===== src/rtl/retospect_pkg.sv =====
// Shared types and constants for the retospect configuration loader.
//   bl_state_t        : loader state encoding
//   CRC8_POLY         : CRC-8 polynomial (x^8 + x^2 + x + 1)
//   CHAIN_LEN_DEFAULT : scan-chain length of the full array (6x8 + 50x19)
//   crc8_step         : one bitwise CRC-8 update
package retospect_pkg;

  typedef enum logic [1:0] {
    ST_IDLE = 2'd0,
    ST_LOAD = 2'd1,
    ST_ARM  = 2'd2,
    ST_DONE = 2'd3
  } bl_state_t;

  localparam logic [7:0]  CRC8_POLY         = 8'h07;
  localparam int unsigned CHAIN_LEN_DEFAULT = 998;

  function automatic logic [7:0] crc8_step(input logic [7:0] crc, input logic b);
    return {crc[6:0], 1'b0} ^ ((crc[7] ^ b) ? CRC8_POLY : 8'h00);
  endfunction

endpackage


===== src/rtl/retospect_crc8_serial.sv =====
// Bit-serial CRC-8 accumulator (init 0x00).
//   clk, reset : clock, synchronous active-high reset
//   clear      : restart the CRC at 0x00 (wins over en)
//   en         : fold bit_in into the CRC this cycle
//   bit_in     : serial data bit
//   crc        : current CRC value
module retospect_crc8_serial
  import retospect_pkg::*;
(
  input  logic       clk,
  input  logic       reset,
  input  logic       clear,
  input  logic       en,
  input  logic       bit_in,
  output logic [7:0] crc
);

  logic [7:0] crc_q, crc_d;

  always_comb begin
    crc_d = crc_q;
    if (clear) begin
      crc_d = '0;
    end else if (en) begin
      crc_d = crc8_step(crc_q, bit_in);
    end
  end

  always_ff @(posedge clk) begin
    if (reset) begin
      crc_q <= '0;
    end else begin
      crc_q <= crc_d;
    end
  end

  assign crc = crc_q;

endmodule


===== src/rtl/retospect_bitloader.sv =====
// Configuration front-end: accepts bytes over valid/ready and shifts them
// LSB-first onto the array scan chain, then pulses reset_nn once.
//   start/abort          : begin (IDLE/DONE) / cancel (LOAD) a load
//   in_data/in_valid     : byte stream in; in_ready when a byte is taken
//   config_en/cfg_bs     : registered chain enable and serial bit
//   cfg_ret              : chain tail, sampled on config_en cycles
//   reset_nn             : one-cycle arm pulse after a complete load
//   busy/done            : LOAD or ARM / DONE
//   bit_count            : chain bits shifted in the current load
//   tx_crc/rx_crc        : CRC-8 of bits sent / bits returned
module retospect_bitloader
  import retospect_pkg::*;
#(
  parameter int unsigned CHAIN_LEN = CHAIN_LEN_DEFAULT,
  parameter int unsigned CNT_W     = 10
) (
  input  logic             clk,
  input  logic             reset,
  input  logic             start,
  input  logic             abort,
  input  logic [7:0]       in_data,
  input  logic             in_valid,
  output logic             in_ready,
  output logic             config_en,
  output logic             cfg_bs,
  input  logic             cfg_ret,
  output logic             reset_nn,
  output logic             busy,
  output logic             done,
  output logic [CNT_W-1:0] bit_count,
  output logic [7:0]       tx_crc,
  output logic [7:0]       rx_crc
);

  localparam logic [CNT_W-1:0] LEN_C = CNT_W'(CHAIN_LEN);

  bl_state_t        state_q, state_d;
  logic [6:0]       sh_q, sh_d;    // byte bits still to go after the one on cfg_bs
  logic [2:0]       rem_q, rem_d;  // number of valid bits in sh_q
  logic [CNT_W-1:0] cnt_q, cnt_d;
  logic             cfg_en_q, cfg_en_d;
  logic             cfg_bs_q, cfg_bs_d;
  logic             rst_nn_q, rst_nn_d;
  logic             crc_clr;
  logic [CNT_W-1:0] left_w;

  assign left_w   = LEN_C - cnt_q;
  assign in_ready = (state_q == ST_LOAD) && (rem_q == 3'd0) && (cnt_q < LEN_C);

  always_comb begin
    state_d  = state_q;
    sh_d     = sh_q;
    rem_d    = rem_q;
    cnt_d    = cnt_q;
    cfg_en_d = 1'b0;
    cfg_bs_d = cfg_bs_q;
    rst_nn_d = 1'b0;
    crc_clr  = 1'b0;
    case (state_q)
      ST_IDLE, ST_DONE: begin
        if (start && !abort) begin
          state_d = ST_LOAD;
          sh_d    = '0;
          rem_d   = '0;
          cnt_d   = '0;
          crc_clr = 1'b1;
        end
      end
      ST_LOAD: begin
        if (abort) begin
          state_d = ST_IDLE;
        end else if (cnt_q == LEN_C) begin
          state_d  = ST_ARM;
          rst_nn_d = 1'b1;
        end else if (rem_q != 3'd0) begin
          cfg_en_d = 1'b1;
          cfg_bs_d = sh_q[0];
          sh_d     = {1'b0, sh_q[6:1]};
          rem_d    = rem_q - 3'd1;
          cnt_d    = cnt_q + CNT_W'(1);
        end else if (in_valid && in_ready) begin
          // Bit 0 goes straight to the output register so a byte accepted
          // at h is on the chain from h+1; only the chain's remaining
          // length is kept from a final partial byte.
          cfg_en_d = 1'b1;
          cfg_bs_d = in_data[0];
          sh_d     = in_data[7:1];
          rem_d    = (left_w >= CNT_W'(8)) ? 3'd7 : 3'(left_w - CNT_W'(1));
          cnt_d    = cnt_q + CNT_W'(1);
        end
      end
      ST_ARM:  state_d = ST_DONE;
      default: state_d = ST_IDLE;
    endcase
  end

  always_ff @(posedge clk) begin
    if (reset) begin
      state_q  <= ST_IDLE;
      sh_q     <= '0;
      rem_q    <= '0;
      cnt_q    <= '0;
      cfg_en_q <= 1'b0;
      cfg_bs_q <= 1'b0;
      rst_nn_q <= 1'b0;
    end else begin
      state_q  <= state_d;
      sh_q     <= sh_d;
      rem_q    <= rem_d;
      cnt_q    <= cnt_d;
      cfg_en_q <= cfg_en_d;
      cfg_bs_q <= cfg_bs_d;
      rst_nn_q <= rst_nn_d;
    end
  end

  // Both CRCs fold on the edge where the chain captures cfg_bs.
  retospect_crc8_serial u_tx_crc (
    .clk    (clk),
    .reset  (reset),
    .clear  (crc_clr),
    .en     (cfg_en_q),
    .bit_in (cfg_bs_q),
    .crc    (tx_crc)
  );

  retospect_crc8_serial u_rx_crc (
    .clk    (clk),
    .reset  (reset),
    .clear  (crc_clr),
    .en     (cfg_en_q),
    .bit_in (cfg_ret),
    .crc    (rx_crc)
  );

  assign config_en = cfg_en_q;
  assign cfg_bs    = cfg_bs_q;
  assign reset_nn  = rst_nn_q;
  assign busy      = (state_q == ST_LOAD) || (state_q == ST_ARM);
  assign done      = (state_q == ST_DONE);
  assign bit_count = cnt_q;

endmodule

===== config.mk =====
export PLATFORM = ihp-sg13g2
export DESIGN_NAME = retospect_bitloader
export DESIGN_NICKNAME = d
export VERILOG_FILES = /design/src/rtl/retospect_pkg.sv /design/src/rtl/retospect_crc8_serial.sv /design/src/rtl/retospect_bitloader.sv
export SDC_FILE = /design/constraint.sdc
export NUM_CORES = 1
export LEC_CHECK = 0
export BUFFER_PORTS_ARGS = -buffer_cell sg13g2_buf_2
export CORE_MARGIN = 18
export CORE_UTILIZATION = 50
export DETAILED_ROUTE_END_ITERATION = 12
export MAX_ROUTING_LAYER = Metal4
export PLACE_DENSITY = 0.71
export SYNTH_ARGS = -nofsm -noshare
export SYNTH_HDL_FRONTEND = slang
export SYNTH_SLANG_ARGS = --single-unit

===== constraint.sdc =====
create_clock -name clk -period 3.5 [get_ports clk]
set_input_delay 0.7 -clock clk [delete_from_list [all_inputs] [get_ports clk]]
set_output_delay 0.7 -clock clk [all_outputs]
set_load 0.05 [all_outputs]

# Word level (Yosys, flattened, before mapping)
# Index checks and enable logic that the tools add are counted.
[classes] n_eq_ne=9 bitwise=7 magnitude_cmp=2 reduce_logical=18 add_sub_neg=4 n_mux=32
[ops] op="$mux W10" count=5
[ops] op="$mux W7" count=5
[ops] op="$mux W3" count=8
[ops] op="$pmux W10 S2" count=1
[ops] op="$xor A8 B8 Y8" count=2
[ops] op="$pmux W7 S2" count=1
[ops] op="$add A10 B1 Y10 const B" count=1
[ops] op="$eq A10 B10 Y1 const B" count=1
[ops] op="$ge A10 B4 Y1 const B" count=1
[ops] op="$lt A10 B10 Y1 const B" count=1
[ops] op="$sub A10 B10 Y10 const A" count=1
[ops] op="$mux W1" count=7
[ops] op="$mux W2" count=3
[ops] op="$ne A2 B2 Y1 const B" count=3
[ops] op="$pmux W2 S3" count=1
[ops] op="$pmux W3 S2" count=1
[ops] op="$sub A3 B1 Y3 const B" count=2
[ops] op="$reduce_and A5 Y1" count=1
[ops] op="$eq A2 B2 Y1 const B" count=2
[ops] op="$logic_and A1 B1 Y1" count=4
[ops] op="$reduce_and A4 Y1" count=1
[ops] op="$reduce_bool A2 Y1" count=2
[ops] op="$reduce_or A2 Y1" count=2
[ops] op="$reduce_or A4 Y1" count=1
[ops] op="other kinds (12)" count=15
[totals] register_bits=41 elab_cells=81 input_bits=14

# Depth between registers and ports, before layout
# Gate-level depths: netlist of the first run.
[depth] depth_word=9 mapped_depth=8 ltp_nobuf=5

# Cells and area by module
# From an unflattened synthesis of the first run, not the netlist that was laid out.
[unflattened] cells_unflattened=287 area_unflattened_um2=4479.6
[modules_own_cells] mod="retospect_bitloader" cells_per_inst=203 area_per_inst_um2=3028.1 instances=1
[modules_own_cells] mod="retospect_crc8_serial" cells_per_inst=42 area_per_inst_um2=725.8 instances=2

# Least setup slack after synthesis of the first run
# OpenSTA, ideal clock, no wires.
[synth_timing] path_type="register -> output" startpoint="register cnt_q[6], in the netlist bit_count[6]" endpoint="output in_ready" slack_ps=1696 path_stages_with_launch=5 arrival_ps=1104 cell_sequence="dfrbpq_1 nand4_1 or2_1 a21oi_1 nor3_1"
[synth_between] elab_chain_len=2
[synth_lines] element="start, declared" line_no="retospect_bitloader.sv:40" text="logic [CNT_W-1:0] cnt_q, cnt_d;"
[synth_lines] element="start signal, assigned" line_no="retospect_bitloader.sv:110" text="cnt_q <= cnt_d;"
[synth_lines] element="$lt A10 B10 Y1" line_no="retospect_bitloader.sv:48" text="assign in_ready = (state_q == ST_LOAD) && (rem_q == 3'd0) && (cnt_q < LEN_C);"
[synth_lines] element="$logic_and A1 B1 Y1" line_no="retospect_bitloader.sv:48"
[synth_lines] element="end, declared" line_no="retospect_bitloader.sv:23" text="output logic in_ready,"
# Every way passes these cells.

# Worst setup path in the final report of the first run
# Same ends and word-level chain as after synthesis.

==> metrics.log, run 1 <==
[metrics] run status: finished, final reports clean
[metrics] Max Slew Vio Count: 0
[metrics] final sum of negative setup slack: 0 ns
[metrics] number of filler instances in the final layout: 497
[metrics] final critical path time including I/O delays and setup: 1.96 ns
[metrics] hold violation count in the final report: 0
[metrics] num ports: 46
[metrics] Total Power: 0.000902 W
[metrics] first-pass detailed-route iteration total: 4
[metrics] wirelength, routed: 7.85 mm
[metrics] Core ar.: 8450 um^2
[metrics] per-cell routed wire length: 20.7 um
[metrics] Post-Synthesis Cells: 280
[metrics] timing startpoint of the critical path: bit_count[6]
[metrics] synth top area cells: sg13g2_dfrbpq_1 46%, sg13g2_a21oi_1 5.6%, sg13g2_nor2b_1 5.2%, sg13g2_nand2_1 4.7%, sg13g2_mux2_1 4.2%
[metrics] overall global routing resource usage: 9.42%
[metrics] R2R depth: 7
[metrics] initial detailed-routing violation count: 120
[metrics] prevailing post-synth register cell: sg13g2_dfrbpq_1
[metrics] unrepaired setup endpoints after global routing: no
[metrics] Worst Min Path Start: u_tx_crc.crc[3]
[metrics] final layout net count: 388
[metrics] critical register-to-register path startpoint: bit_count[6]
[metrics] quantity of I/O buffers inserted on ports: 45
[metrics] setup violators final: 0
[metrics] placed cells: 363
[metrics] DRC errors left: 0
[metrics] synthesis-stage register bit count: 41
[metrics] share of the clock period used by the worst path: 56.0%
[metrics] pin count of the biggest net entering global routing: 9
[metrics] weighted congestion at the end of routability-driven global placement: 0.619
[metrics] most common cell in the netlist: sg13g2_dfrbpq_1
[metrics] Final Non-Filler Cells: 379
[metrics] MaxCap Viol Count: 0
[metrics] initial antenna violation count: 0
[metrics] syn avg cell area: 15.6 um^2
[metrics] Data arrival, critical path: 1.26 ns
[metrics] max-fanout violation count: 0
[metrics] number of global-route vias before repair: 2,125
[metrics] internal reg-to-reg setup slack: 1.80 ns
[metrics] TritonCTS clock tree: built
[metrics] via density per instance: 5.60
[metrics] end of the worst register-to-register path: bit_count[4]
[metrics] share of total power consumed by net switching: 16.0%
[metrics] root buffer cell: sg13g2_buf_4
[metrics] FF+latch area: 2010 um^2
[metrics] cell depth of the worst hold path: 2
[metrics] antenna cell count: 0
[metrics] cts-stage hold buffer count: 0
[metrics] via count: 2,122
[metrics] global-route wire length before repair: 12.5 mm
[metrics] share of power burned in the clock network: 23.0%
[metrics] kind of launch point of the worst setup path: register
[metrics] share of the synthesized area in the top cell type: 46.0%
[metrics] post-CTS setup buffer count: 0
[metrics] headroom to the max-slew limit: 78.1%
[metrics] effective utilization at floorplan: 51.6%
[metrics] area enclosed by the die boundary: 16,700 um^2
[metrics] net switching power figure: 0.000145 W
[metrics] setup clock skew after layout: 0.00703 ns
[metrics] type of element capturing the critical path: output port
[metrics] largest voltage drop on the vdd net: 0.00767 V
[metrics] Congestion Overflow GR: 0
[metrics] pwr/cell area: 175 nW/um^2
[metrics] slew at the pin closest to its max-slew limit: 0.548 ns
[metrics] Hold Crit Endpoint: u_tx_crc.crc[4]
[metrics] maximum root-to-sink buffer count: 2
[metrics] number of resized instances in the post-cts repair step: 0
[metrics] critical path required time: 2.80 ns
[metrics] smallest hold slack: 0.320 ns
[metrics] number of core rows: 24
[metrics] share of final-layout standard cells stronger than drive strength 1: 14.2%
[metrics] vertical die dimension: 129 um
[metrics] class of the worst hold path: register to register
[metrics] multi-input combinational cell area: 2100 um^2
[metrics] post-synthesis cell type with the largest combined area: sg13g2_dfrbpq_1
[metrics] HPWL after detailed placement: 6.04 mm
[metrics] number of tap instances: 0
[metrics] relative area change from synthesis to final layout: 18.4%
[metrics] TritonCTS Buffers: 9
[metrics] sequential-to-total area share from yosys stat: 46.0%
[metrics] portion of total power attributed to sequential cells: 70.9%
[metrics] clock slew at reported path FFs: 0.04 ns
[metrics] summed area of non-filler cells in the final layout: 5160 um^2
[metrics] total number of H-tree levels: 3
[metrics] die width: 129 um
[metrics] instance area after placement: 5000 um^2
[metrics] antenna viol nets, final: 0
[metrics] clock insertion delay at the later pin of the skew report: 0.23 ns
[metrics] highest fanout seen on the critical path: 7
[metrics] count of different cell masters after synthesis: 29
[metrics] summed instance area of the synthesized netlist: 4360 um^2
[metrics] Lkg Pwr: 217 nW
[metrics] most frequent cells after synthesis: 41 x sg13g2_dfrbpq_1, 28 x sg13g2_nand2_1, 27 x sg13g2_a21oi_1
[metrics] maximum clock rate: 510 MHz
[metrics] critical path class: register to output port
[metrics] CTS sink count: 41
[metrics] internal power contribution: 0.000758 W
[metrics] Synthesis Warnings: 1
[metrics] combinational cell fraction of total power: 6.2%
-- power groups by stage --
stage / combinational, W / clock, W / sequential [W]
2_1_floorplan: 0.0000407 / 0 / 0.000648
3_3_place_gp: 0.0000545 / 0 / 0.000648
3_5_place_dp: 0.0000548 / 0 / 0.000648
4_1_cts: 0.0000550 / 0.000220 / 0.000639
5_1_grt: 0.0000624 / 0.000239 / 0.000639
6_report: 0.0000555 / 0.000207 / 0.000640
-- cells in the final DEF, fill, tap and decap left out, types with 2 or more instances in the layout --
cell	netlist	layout
sg13g2_buf_2	2	45
sg13g2_dfrbpq_1	41	41
sg13g2_tiehi	1	41
sg13g2_nand2_1	28	28
sg13g2_a21oi_1	27	27
sg13g2_nor2b_1	25	25
sg13g2_nor2_1	22	22
sg13g2_buf_1	15	19
sg13g2_o21ai_1	18	18
sg13g2_inv_1	7	14
sg13g2_a21o_1	13	13
sg13g2_mux2_1	10	10
sg13g2_buf_4	2	9
sg13g2_xnor2_1	7	7
sg13g2_nand3_1	7	7
sg13g2_nor4_1	7	7
sg13g2_nand2b_1	6	6
sg13g2_or3_1	6	6
sg13g2_nor3_1	6	6
sg13g2_or2_1	5	5
sg13g2_a221oi_1	5	5
sg13g2_nand4_1	4	4
sg13g2_and3_1	4	4
sg13g2_and2_1	3	3
sg13g2_or4_1	3	3
sg13g2_nand3b_1	2	2
-- final cells by class --
| type | instances | area share (%) |
|---|---|---|
| clock buffers | 9 | 2.53 |
| clock inverters | 7 | 0.738 |
| inverters | 7 | 0.738 |
| multi-input cells | 210 | 40.8 |
| flip-flops and latches | 41 | 38.9 |
| tie cells | 41 | 5.76 |
| repair buffers | 64 | 10.6 |
-- worst max-delay path by stage --
stage / to / slack [ns] / depth (start not counted)
finish: in_ready / 1.54 / 5
global route: in_ready / 1.41 / 5
CTS: in_ready / 1.53 / 5
detailed placement: bit_count[3] / 1.72 / 6
global placement: sh_q[0] / 1.74 / 6
floorplan: in_ready / 1.70 / 4
-- sequential cells by signal, indices dropped and copies added, names as in the netlist --
name	cells
rem_q	3
reset_nn	1
sh_q	7
bit_count	10
state_q	2
u_tx_crc.crc	8
config_en	1
u_rx_crc.crc	8
cfg_bs	1
-- stage by stage --
step | util (%) | worst slack [ns]
final | 61.1 | 1.54
after global routing | 61.1 | 1.41
after CTS | 61.1 | 1.53
after detailed placement | 59.1 | 1.72
after global placement | 59.1 | 1.74
after floorplan | - | 1.70
-- per-layer routing --
layer   track usage (%)  routed length (um)
Metal2             17.7                4140
Metal3             10.3                3390
Metal4           0.0287                 315
Metal5                -                   0
-- cell families after synthesis --
group,count (synthesis),share of synthesized area [%]
simple gates,128,26.4
compound gates,64,15.1
other cells,1,0.166
mux,10,4.16
flops,41,46.0
xor+xnor,8,2.66
buf+inv,28,5.53
-- worst max-delay path: stages (launching register included) --
cell,delay [ns]
sg13g2_dfrbpq_1,0.25
sg13g2_nand4_1,0.29
sg13g2_or2_1,0.21
sg13g2_a21oi_1,0.08
sg13g2_nor3_1,0.06
sg13g2_buf_2,0.15
Note: power is estimated with default switching activity, not from simulation.
==> run 2: changes to the inputs <==
Clock period 3.5 ns to 2.05 ns, I/O delays scaled along.
==> metrics.log, run 2 (synthesized netlist as in run 1, its figures left out) <==
[metrics] Core ar.: 8450 um^2 (unchanged)
[metrics] final layout net count: 389 (was 388)
[metrics] Max Slew Vio Count: 0 (unchanged)
[metrics] largest voltage drop on the vdd net: 0.00201 V (was 0.00767 V)
[metrics] root buffer cell: sg13g2_buf_4 (unchanged)
[metrics] maximum clock rate: 600 MHz
[metrics] number of global-route vias before repair: 2,211 (was 2,125)
[metrics] share of power burned in the clock network: 23.6% (was 23.0%)
[metrics] flip-flop count of the largest register, all copies and words added: 10 (unchanged)
[metrics] critical path required time: 1.64 ns (was 2.80 ns)
[metrics] kind of launch point of the worst setup path: register (unchanged)
[metrics] smallest hold slack: 0.323 ns (was 0.320 ns)
[metrics] TritonCTS clock tree: built (unchanged)
[metrics] Congestion Overflow GR: 0 (unchanged)
[metrics] share of final-layout standard cells stronger than drive strength 1: 14.2% (about the same)
[metrics] initial antenna violation count: 0 (unchanged)
[metrics] per-cell routed wire length: 21.1 um (was 20.7 um)
[metrics] number of filler instances in the final layout: 494 (was 497)
[metrics] highest-count cells in the layout ignoring fill and taps: 45 x sg13g2_buf_2, 41 x sg13g2_dfrbpq_1, 41 x sg13g2_tiehi, 28 x sg13g2_nand2_1, 27 x sg13g2_a21oi_1 (unchanged)
[metrics] first-pass detailed-route iteration total: 5 (was 4)
[metrics] critical path class: register to output port (unchanged)
[metrics] most common cell after layout, fill and taps aside: sg13g2_buf_2 (unchanged)
[metrics] run status: finished, final reports clean (unchanged)
[metrics] vertical die dimension: 129 um (unchanged)
[metrics] HPWL after detailed placement: 6.24 mm (was 6.04 mm)
[metrics] Final Non-Filler Cells: 380 (was 379)
[metrics] slew at the pin closest to its max-slew limit: 0.565 ns (was 0.548 ns)
[metrics] antenna cell count: 0 (unchanged)
[metrics] area enclosed by the die boundary: 16,700 um^2 (unchanged)
[metrics] cts-stage hold buffer count: 0 (unchanged)
[metrics] end of the critical path: in_ready (unchanged)
[metrics] number of core rows: 24 (unchanged)
[metrics] highest fanout seen on the critical path: 7 (unchanged)
[metrics] share of the clock period used by the worst path: 81.2%
[metrics] internal reg-to-reg setup slack: 0.46 ns (was 1.80 ns)
[metrics] setup violators final: 0 (unchanged)
[metrics] end of the worst register-to-register path: sh_q[2] (was bit_count[4])
[metrics] initial detailed-routing violation count: 111 (was 120)
[metrics] final critical path time including I/O delays and setup: 1.67 ns
[metrics] relative area change from synthesis to final layout: 18.6% (was 18.4%)
[metrics] final sum of negative setup slack: 0 ns (unchanged)
[metrics] class of the worst hold path: register to register (unchanged)
[metrics] timing startpoint of the critical path: bit_count[6] (unchanged)
[metrics] wirelength, routed: 8.02 mm (was 7.85 mm)
[metrics] portion of total power attributed to sequential cells: 70.3% (was 70.9%)
[metrics] MaxCap Viol Count: 0 (unchanged)
[metrics] R2R depth: 5 (was 7)
[metrics] global-route wire length before repair: 13.0 mm (was 12.5 mm)
[metrics] net switching power figure: 0.000259 W (was 0.000145 W)
[metrics] Lkg Pwr: 218 nW (was 217 nW)
[metrics] setup clock skew after layout: 0.0130 ns (was 0.00703 ns)
[metrics] max-fanout violation count: 0 (unchanged)
[metrics] clock slew at reported path FFs: 0.05 ns (was 0.04 ns)
[metrics] total number of H-tree levels: 3 (unchanged)
[metrics] post-CTS setup buffer count: 0 (unchanged)
[metrics] hold violation count in the final report: 0 (unchanged)
[metrics] maximum root-to-sink buffer count: 2 (unchanged)
[metrics] pin count of the biggest net entering global routing: 9 (unchanged)
[metrics] Data arrival, critical path: 1.26 ns (about the same)
[metrics] effective utilization at floorplan: 51.6% (unchanged)
[metrics] weighted congestion at the end of routability-driven global placement: 0.619 (about the same)
[metrics] number of tap instances: 0 (unchanged)
[metrics] num ports: 46 (unchanged)
[metrics] critical register-to-register path startpoint: bit_count[6] (unchanged)
[metrics] CTS sink count: 41 (unchanged)
[metrics] via count: 2,127 (was 2,122)
[metrics] internal power contribution: 0.00129 W (was 0.000758 W)
[metrics] pwr/cell area: 300 nW/um^2 (was 175 nW/um^2)
[metrics] die width: 129 um (unchanged)
[metrics] antenna viol nets, final: 0 (unchanged)
[metrics] TritonCTS Buffers: 9 (unchanged)
[metrics] overall global routing resource usage: 9.67% (was 9.42%)
[metrics] unrepaired setup endpoints after global routing: no (unchanged)
[metrics] headroom to the max-slew limit: 77.5% (was 78.1%)
[metrics] via density per instance: 5.60 (about the same)
[metrics] share of total power consumed by net switching: 16.7% (was 16.0%)
[metrics] number of resized instances in the post-cts repair step: 0 (unchanged)
[metrics] placed cells: 364 (was 363)
[metrics] quantity of I/O buffers inserted on ports: 45 (unchanged)
[metrics] type of element capturing the critical path: output port (unchanged)
[metrics] DRC errors left: 0 (unchanged)
[metrics] combinational cell fraction of total power: 6.1% (was 6.2%)
[metrics] clock insertion delay at the later pin of the skew report: 0.23 ns (about the same)
[run 2: per-stage QoR]
stage | area (um^2) | setup slack, ns | total power, W | util, %
finish | 5170 | 0.385 | 0.00155 | 61.2
global route | 5170 | 0.242 | 0.00161 | 61.2
CTS | 5170 | 0.378 | 0.00157 | 61.2
detailed placement | 5000 | 0.497 | 0.00120 | 59.2
global placement | 5000 | 0.469 | 0.00120 | 59.2
floorplan | 4650 | 0.536 | 0.00118 | -
[run 2: layer usage]
metal / routed length, um / vias up / GRT usage (%)
Metal1: - / 1153 / -
Metal2: 4430 / 937 / 18.5
Metal3: 3400 / 37 / 10.3
Metal4: 187 / 0 / 0
Metal5: 0 / - / -
[run 2: how the worst min path moves through the flow]
stage | endpoint | depth (start not counted) | start | slack, ns
floorplan | sh_q[6] | 2 | sh_q[6] | 0.28
global placement | sh_q[6] | 2 | sh_q[6] | 0.30
detailed placement | sh_q[6] | 2 | sh_q[6] | 0.30
CTS | sh_q[6] | 2 | sh_q[6] | 0.32
global route | sh_q[6] | 2 | sh_q[6] | 0.34
finish | u_tx_crc.crc[4] | 2 | u_tx_crc.crc[3] | 0.32
[run 2: worst max-delay path, cell delays in order, from the launching register on]
cell and delay, ns:
sg13g2_dfrbpq_1 0.26, sg13g2_nand4_1 0.28, sg13g2_or2_1 0.21, sg13g2_a21oi_1 0.08
sg13g2_nor3_1 0.05, sg13g2_buf_2 0.15
[run 2: area by class of cell]
cell class / instances / area (um^2) / share of cell area, %
clock buffer: 9 / 131 / 2.53
inverter: 7 / 38.1 / 0.737
multi-input combinational: 210 / 2100 / 40.7
timing repair buffer: 65 / 553 / 10.7
clock inverter: 7 / 38.1 / 0.737
tie: 41 / 298 / 5.75
sequential: 41 / 2010 / 38.8
[run 2: power by group through the flow]
stage | clock, W | sequential (W) | combinational (W)
finish | 0.000366 | 0.00109 | 0.0000951
floorplan | 0 | 0.00111 | 0.0000694
CTS | 0.000381 | 0.00109 | 0.0000942
detailed placement | 0 | 0.00111 | 0.0000938
global route | 0.000413 | 0.00109 | 0.000106
global placement | 0 | 0.00111 | 0.0000940
==> run 3: changes to the inputs <==
Settings changed: ABC_AREA set to 1, PLACE_DENSITY 0.71 to 0.72.
Clock period 2.05 ns to 1.7 ns, I/O delays scaled along.
==> metrics.log, run 3 <==
[metrics] run status: finished, final reports clean (unchanged)
[metrics] weighted congestion at the end of routability-driven global placement: 0.592 (was 0.619)
[metrics] max-fanout violation count: 0 (unchanged)
[metrics] share of the clock period used by the worst path: 87.8%
[metrics] end of the worst register-to-register path: sh_q[4] (was sh_q[2])
[metrics] most common cell in the netlist: sg13g2_nand2_1 (was sg13g2_dfrbpq_1)
[metrics] clock slew at reported path FFs: 0.05 ns (about the same)
[metrics] timing startpoint of the critical path: bit_count[6] (unchanged)
[metrics] Post-Synthesis Cells: 312 (was 280)
[metrics] critical path class: register to register (was register to output port)
[metrics] number of core rows: 24 (unchanged)
[metrics] share of final-layout standard cells stronger than drive strength 1: 14.7% (was 14.2%)
[metrics] type of element capturing the critical path: register (was output port)
[metrics] DRC errors left: 0 (unchanged)
[metrics] via count: 2,132 (was 2,127)
[metrics] setup clock skew after layout: 0.00550 ns (was 0.0130 ns)
[metrics] die width: 128 um (was 129 um)
[metrics] setup violators final: 0 (unchanged)
[metrics] Synthesis Warnings: 1 (unchanged)
[metrics] most heavily used metal layer in global routing: Metal2 (unchanged)
[metrics] vertical die dimension: 128 um (was 129 um)
[metrics] effective utilization at floorplan: 50.9% (was 51.6%)
[metrics] count of different cell masters after synthesis: 20 (was 29)
[metrics] total number of H-tree levels: 3 (unchanged)
[metrics] highest fanout seen on the critical path: 8 (was 7)
[metrics] initial antenna violation count: 0 (unchanged)
[metrics] kind of launch point of the worst setup path: register (unchanged)
[metrics] number of global-route vias before repair: 2,200 (was 2,211)
[metrics] Total Power: 0.00280 W (was 0.00155 W)
[metrics] sequential-to-total area share from yosys stat: 47.7% (was 46.0%)
[metrics] number of tap instances: 0 (unchanged)
[metrics] root buffer cell: sg13g2_buf_4 (unchanged)
[metrics] critical path required time: 1.80 ns (was 1.64 ns)
[metrics] most frequent cells after synthesis: 87 x sg13g2_nand2_1, 41 x sg13g2_dfrbpq_1, 37 x sg13g2_nor2_1 (was 41 x sg13g2_dfrbpq_1, 28 x sg13g2_nand2_1, 27 x sg13g2_a21oi_1)
[metrics] Core ar.: 8270 um^2 (was 8450 um^2)
[metrics] antenna cell count: 0 (unchanged)
[metrics] headroom to the max-slew limit: 91.8% (was 77.5%)
[metrics] Worst Min Path Start: reset (was u_tx_crc.crc[3])
[metrics] synth top area cells: sg13g2_dfrbpq_1 48%, sg13g2_nand2_1 15%, sg13g2_a21oi_1 7.3%, sg13g2_nor2_1 6.4%, sg13g2_nand3_1 5.6% (was sg13g2_dfrbpq_1 46%, sg13g2_a21oi_1 5.6%, sg13g2_nor2b_1 5.2%, sg13g2_nand2_1 4.7%, sg13g2_mux2_1 4.2%)
[metrics] Global Route Metal2 Usage: 18.5% (about the same)
[metrics] share of the synthesized area in the top cell type: 47.7% (was 46.0%)
[metrics] clock insertion delay at the later pin of the skew report: 0.23 ns (about the same)
[metrics] Lkg Pwr: 211 nW (was 218 nW)
[metrics] syn avg cell area: 13.5 um^2 (was 15.6 um^2)
[metrics] synthesis-stage register bit count: 41 (unchanged)
[metrics] flip-flop count of the largest register, all copies and words added: 10 (unchanged)
[metrics] final layout net count: 431 (was 389)
[metrics] wirelength, routed: 7.93 mm (was 8.02 mm)
[metrics] Max Slew Vio Count: 0 (unchanged)
[metrics] slew at the pin closest to its max-slew limit: 0.206 ns (was 0.565 ns)
[metrics] Data arrival, critical path: 1.60 ns (was 1.26 ns)
[metrics] TritonCTS Buffers: 9 (unchanged)
[metrics] maximum root-to-sink buffer count: 2 (unchanged)
[metrics] overall global routing resource usage: 9.87% (was 9.67%)
[metrics] final critical path time including I/O delays and setup: 1.49 ns
[metrics] cell depth of the worst hold path: 2 (unchanged)
[metrics] R2R depth: 11 (was 5)
[metrics] HPWL after detailed placement: 6.23 mm (was 6.24 mm)
[metrics] largest voltage drop on the vdd net: 0.00636 V (was 0.00201 V)
[metrics] Congestion Overflow GR: 0 (unchanged)
[metrics] prevailing post-synth register cell: sg13g2_dfrbpq_1 (unchanged)
[metrics] relative area change from synthesis to final layout: 21.5% (was 18.6%)
[metrics] quantity of I/O buffers inserted on ports: 45 (unchanged)
[metrics] MaxCap Viol Count: 0 (unchanged)
[metrics] unrepaired setup endpoints after global routing: no (unchanged)
[metrics] pwr/cell area: 547 nW/um^2 (was 300 nW/um^2)
[metrics] cts-stage hold buffer count: 0 (unchanged)
[metrics] post-synthesis cell type with the largest combined area: sg13g2_dfrbpq_1 (unchanged)
[metrics] CTS sink count: 41 (unchanged)
[metrics] per-cell routed wire length: 18.8 um (was 21.1 um)
[metrics] Hold Crit Endpoint: state_q[0] (was u_tx_crc.crc[4])
[metrics] first-pass detailed-route iteration total: 4 (was 5)
[metrics] class of the worst hold path: input pin to register (was register to register)
[metrics] number of filler instances in the final layout: 487 (was 494)
[metrics] most common cell after layout, fill and taps aside: sg13g2_nand2_1 (was sg13g2_buf_2)
[metrics] initial detailed-routing violation count: 127 (was 111)
[metrics] maximum clock rate: 670 MHz
[metrics] area enclosed by the die boundary: 16,300 um^2 (was 16,700 um^2)
[metrics] highest-count cells in the layout ignoring fill and taps: 87 x sg13g2_nand2_1, 45 x sg13g2_buf_2, 41 x sg13g2_dfrbpq_1, 41 x sg13g2_tiehi (was 45 x sg13g2_buf_2, 41 x sg13g2_dfrbpq_1, 41 x sg13g2_tiehi, 28 x sg13g2_nand2_1, 27 x sg13g2_a21oi_1)
[metrics] TritonCTS clock tree: built (unchanged)
[metrics] final sum of negative setup slack: 0 ns (unchanged)
[metrics] hold violation count in the final report: 0 (unchanged)
[metrics] antenna viol nets, final: 0 (unchanged)
[metrics] Metal4 usage in global routing: 0% (unchanged)
[metrics] via density per instance: 5.05 (was 5.60)
[metrics] internal reg-to-reg setup slack: 0.21 ns (was 0.46 ns)
[metrics] critical register-to-register path startpoint: bit_count[6] (unchanged)
[metrics] global-route wire length before repair: 12.9 mm (was 13.0 mm)
[metrics] Metal3 layer usage reported by global route: 10.8% (was 10.3%)
[metrics] summed instance area of the synthesized netlist: 4210 um^2 (was 4360 um^2)
[metrics] pin count of the biggest net entering global routing: 9 (unchanged)
[metrics] num ports: 46 (unchanged)
-- run 3: cells by family after synthesis --
logic type | Yosys count | share of synthesized area (%)
AOI/OAI and AO/OA | 40 | 8.75
buffers and inverters | 41 | 6.55
other | 1 | 0.172
and+or+nand+nor | 183 | 34.7
DFF | 41 | 47.7
xor gates and xnor gates | 6 | 2.07
-- run 3: worst max-delay path: stages, from the launching register on --
cell and delay (ns):
sg13g2_dfrbpq_1 0.24, sg13g2_nand2_1 0.11, sg13g2_nor3_2 0.19, sg13g2_nand3_1 0.15, sg13g2_nand3_1 0.06, sg13g2_nand2_1 0.08, sg13g2_nand2_2 0.10, sg13g2_nand2_2 0.11
sg13g2_buf_1 0.17, sg13g2_nand2_1 0.06, sg13g2_nand2_1 0.05, sg13g2_nor2_1 0.07
-- run 3: metrics by stage --
step	utilization, %	cell area [um^2]	setup slack, ns	std cells	hold WS, ns
floorplan	-	4500	0.281	352	0.284
global placement	59.7	4940	0.259	406	0.300
detailed placement	59.7	4940	0.191	406	0.301
CTS	61.8	5110	0.171	422	0.272
global route	61.8	5110	0.0325	422	0.263
finish	61.8	5110	0.207	422	0.275
-- run 3: report_power, final --
group	internal, W	switching (W)
Combinational	0.000264	0.000536
Clock	0.000207	0.000231
Sequential	0.00149	0.0000746
Total	0.00196	0.000841
-- run 3: repair_timing --
action                     in CTS  in global routing
setup buffers                   0                  0
gates resized for setup         0                  1
setup endpoints to repair       0                  1
-- run 3: routing by layer --
layer   up-vias  routed length [um]
Metal1     1193                   -
Metal2      903                4360
Metal3       36                3410
Metal4        0                 164
Metal5        -                   0
-- run 3: cell type report --
class                           count  area [um^2]  share of cell area (%)
Timing Repair Buffer               65          553                    10.8
Tie cell                           41          298                    5.82
Sequential cell                    41         2010                    39.3
Multi-Input combinational cell    229         1920                    37.6
Clock buffer                        9          131                    2.56
Clock inverter                      7         38.1                   0.745
Inverter                           30          163                    3.19
-- run 3: worst max path at each step --
stage          slack (ns)            to
6_report             0.21       sh_q[4]
5_1_grt              0.03  bit_count[9]
4_1_cts              0.17       sh_q[4]
3_5_place_dp         0.19       sh_q[4]
3_3_place_gp         0.26  bit_count[3]
2_1_floorplan        0.28       sh_q[4]
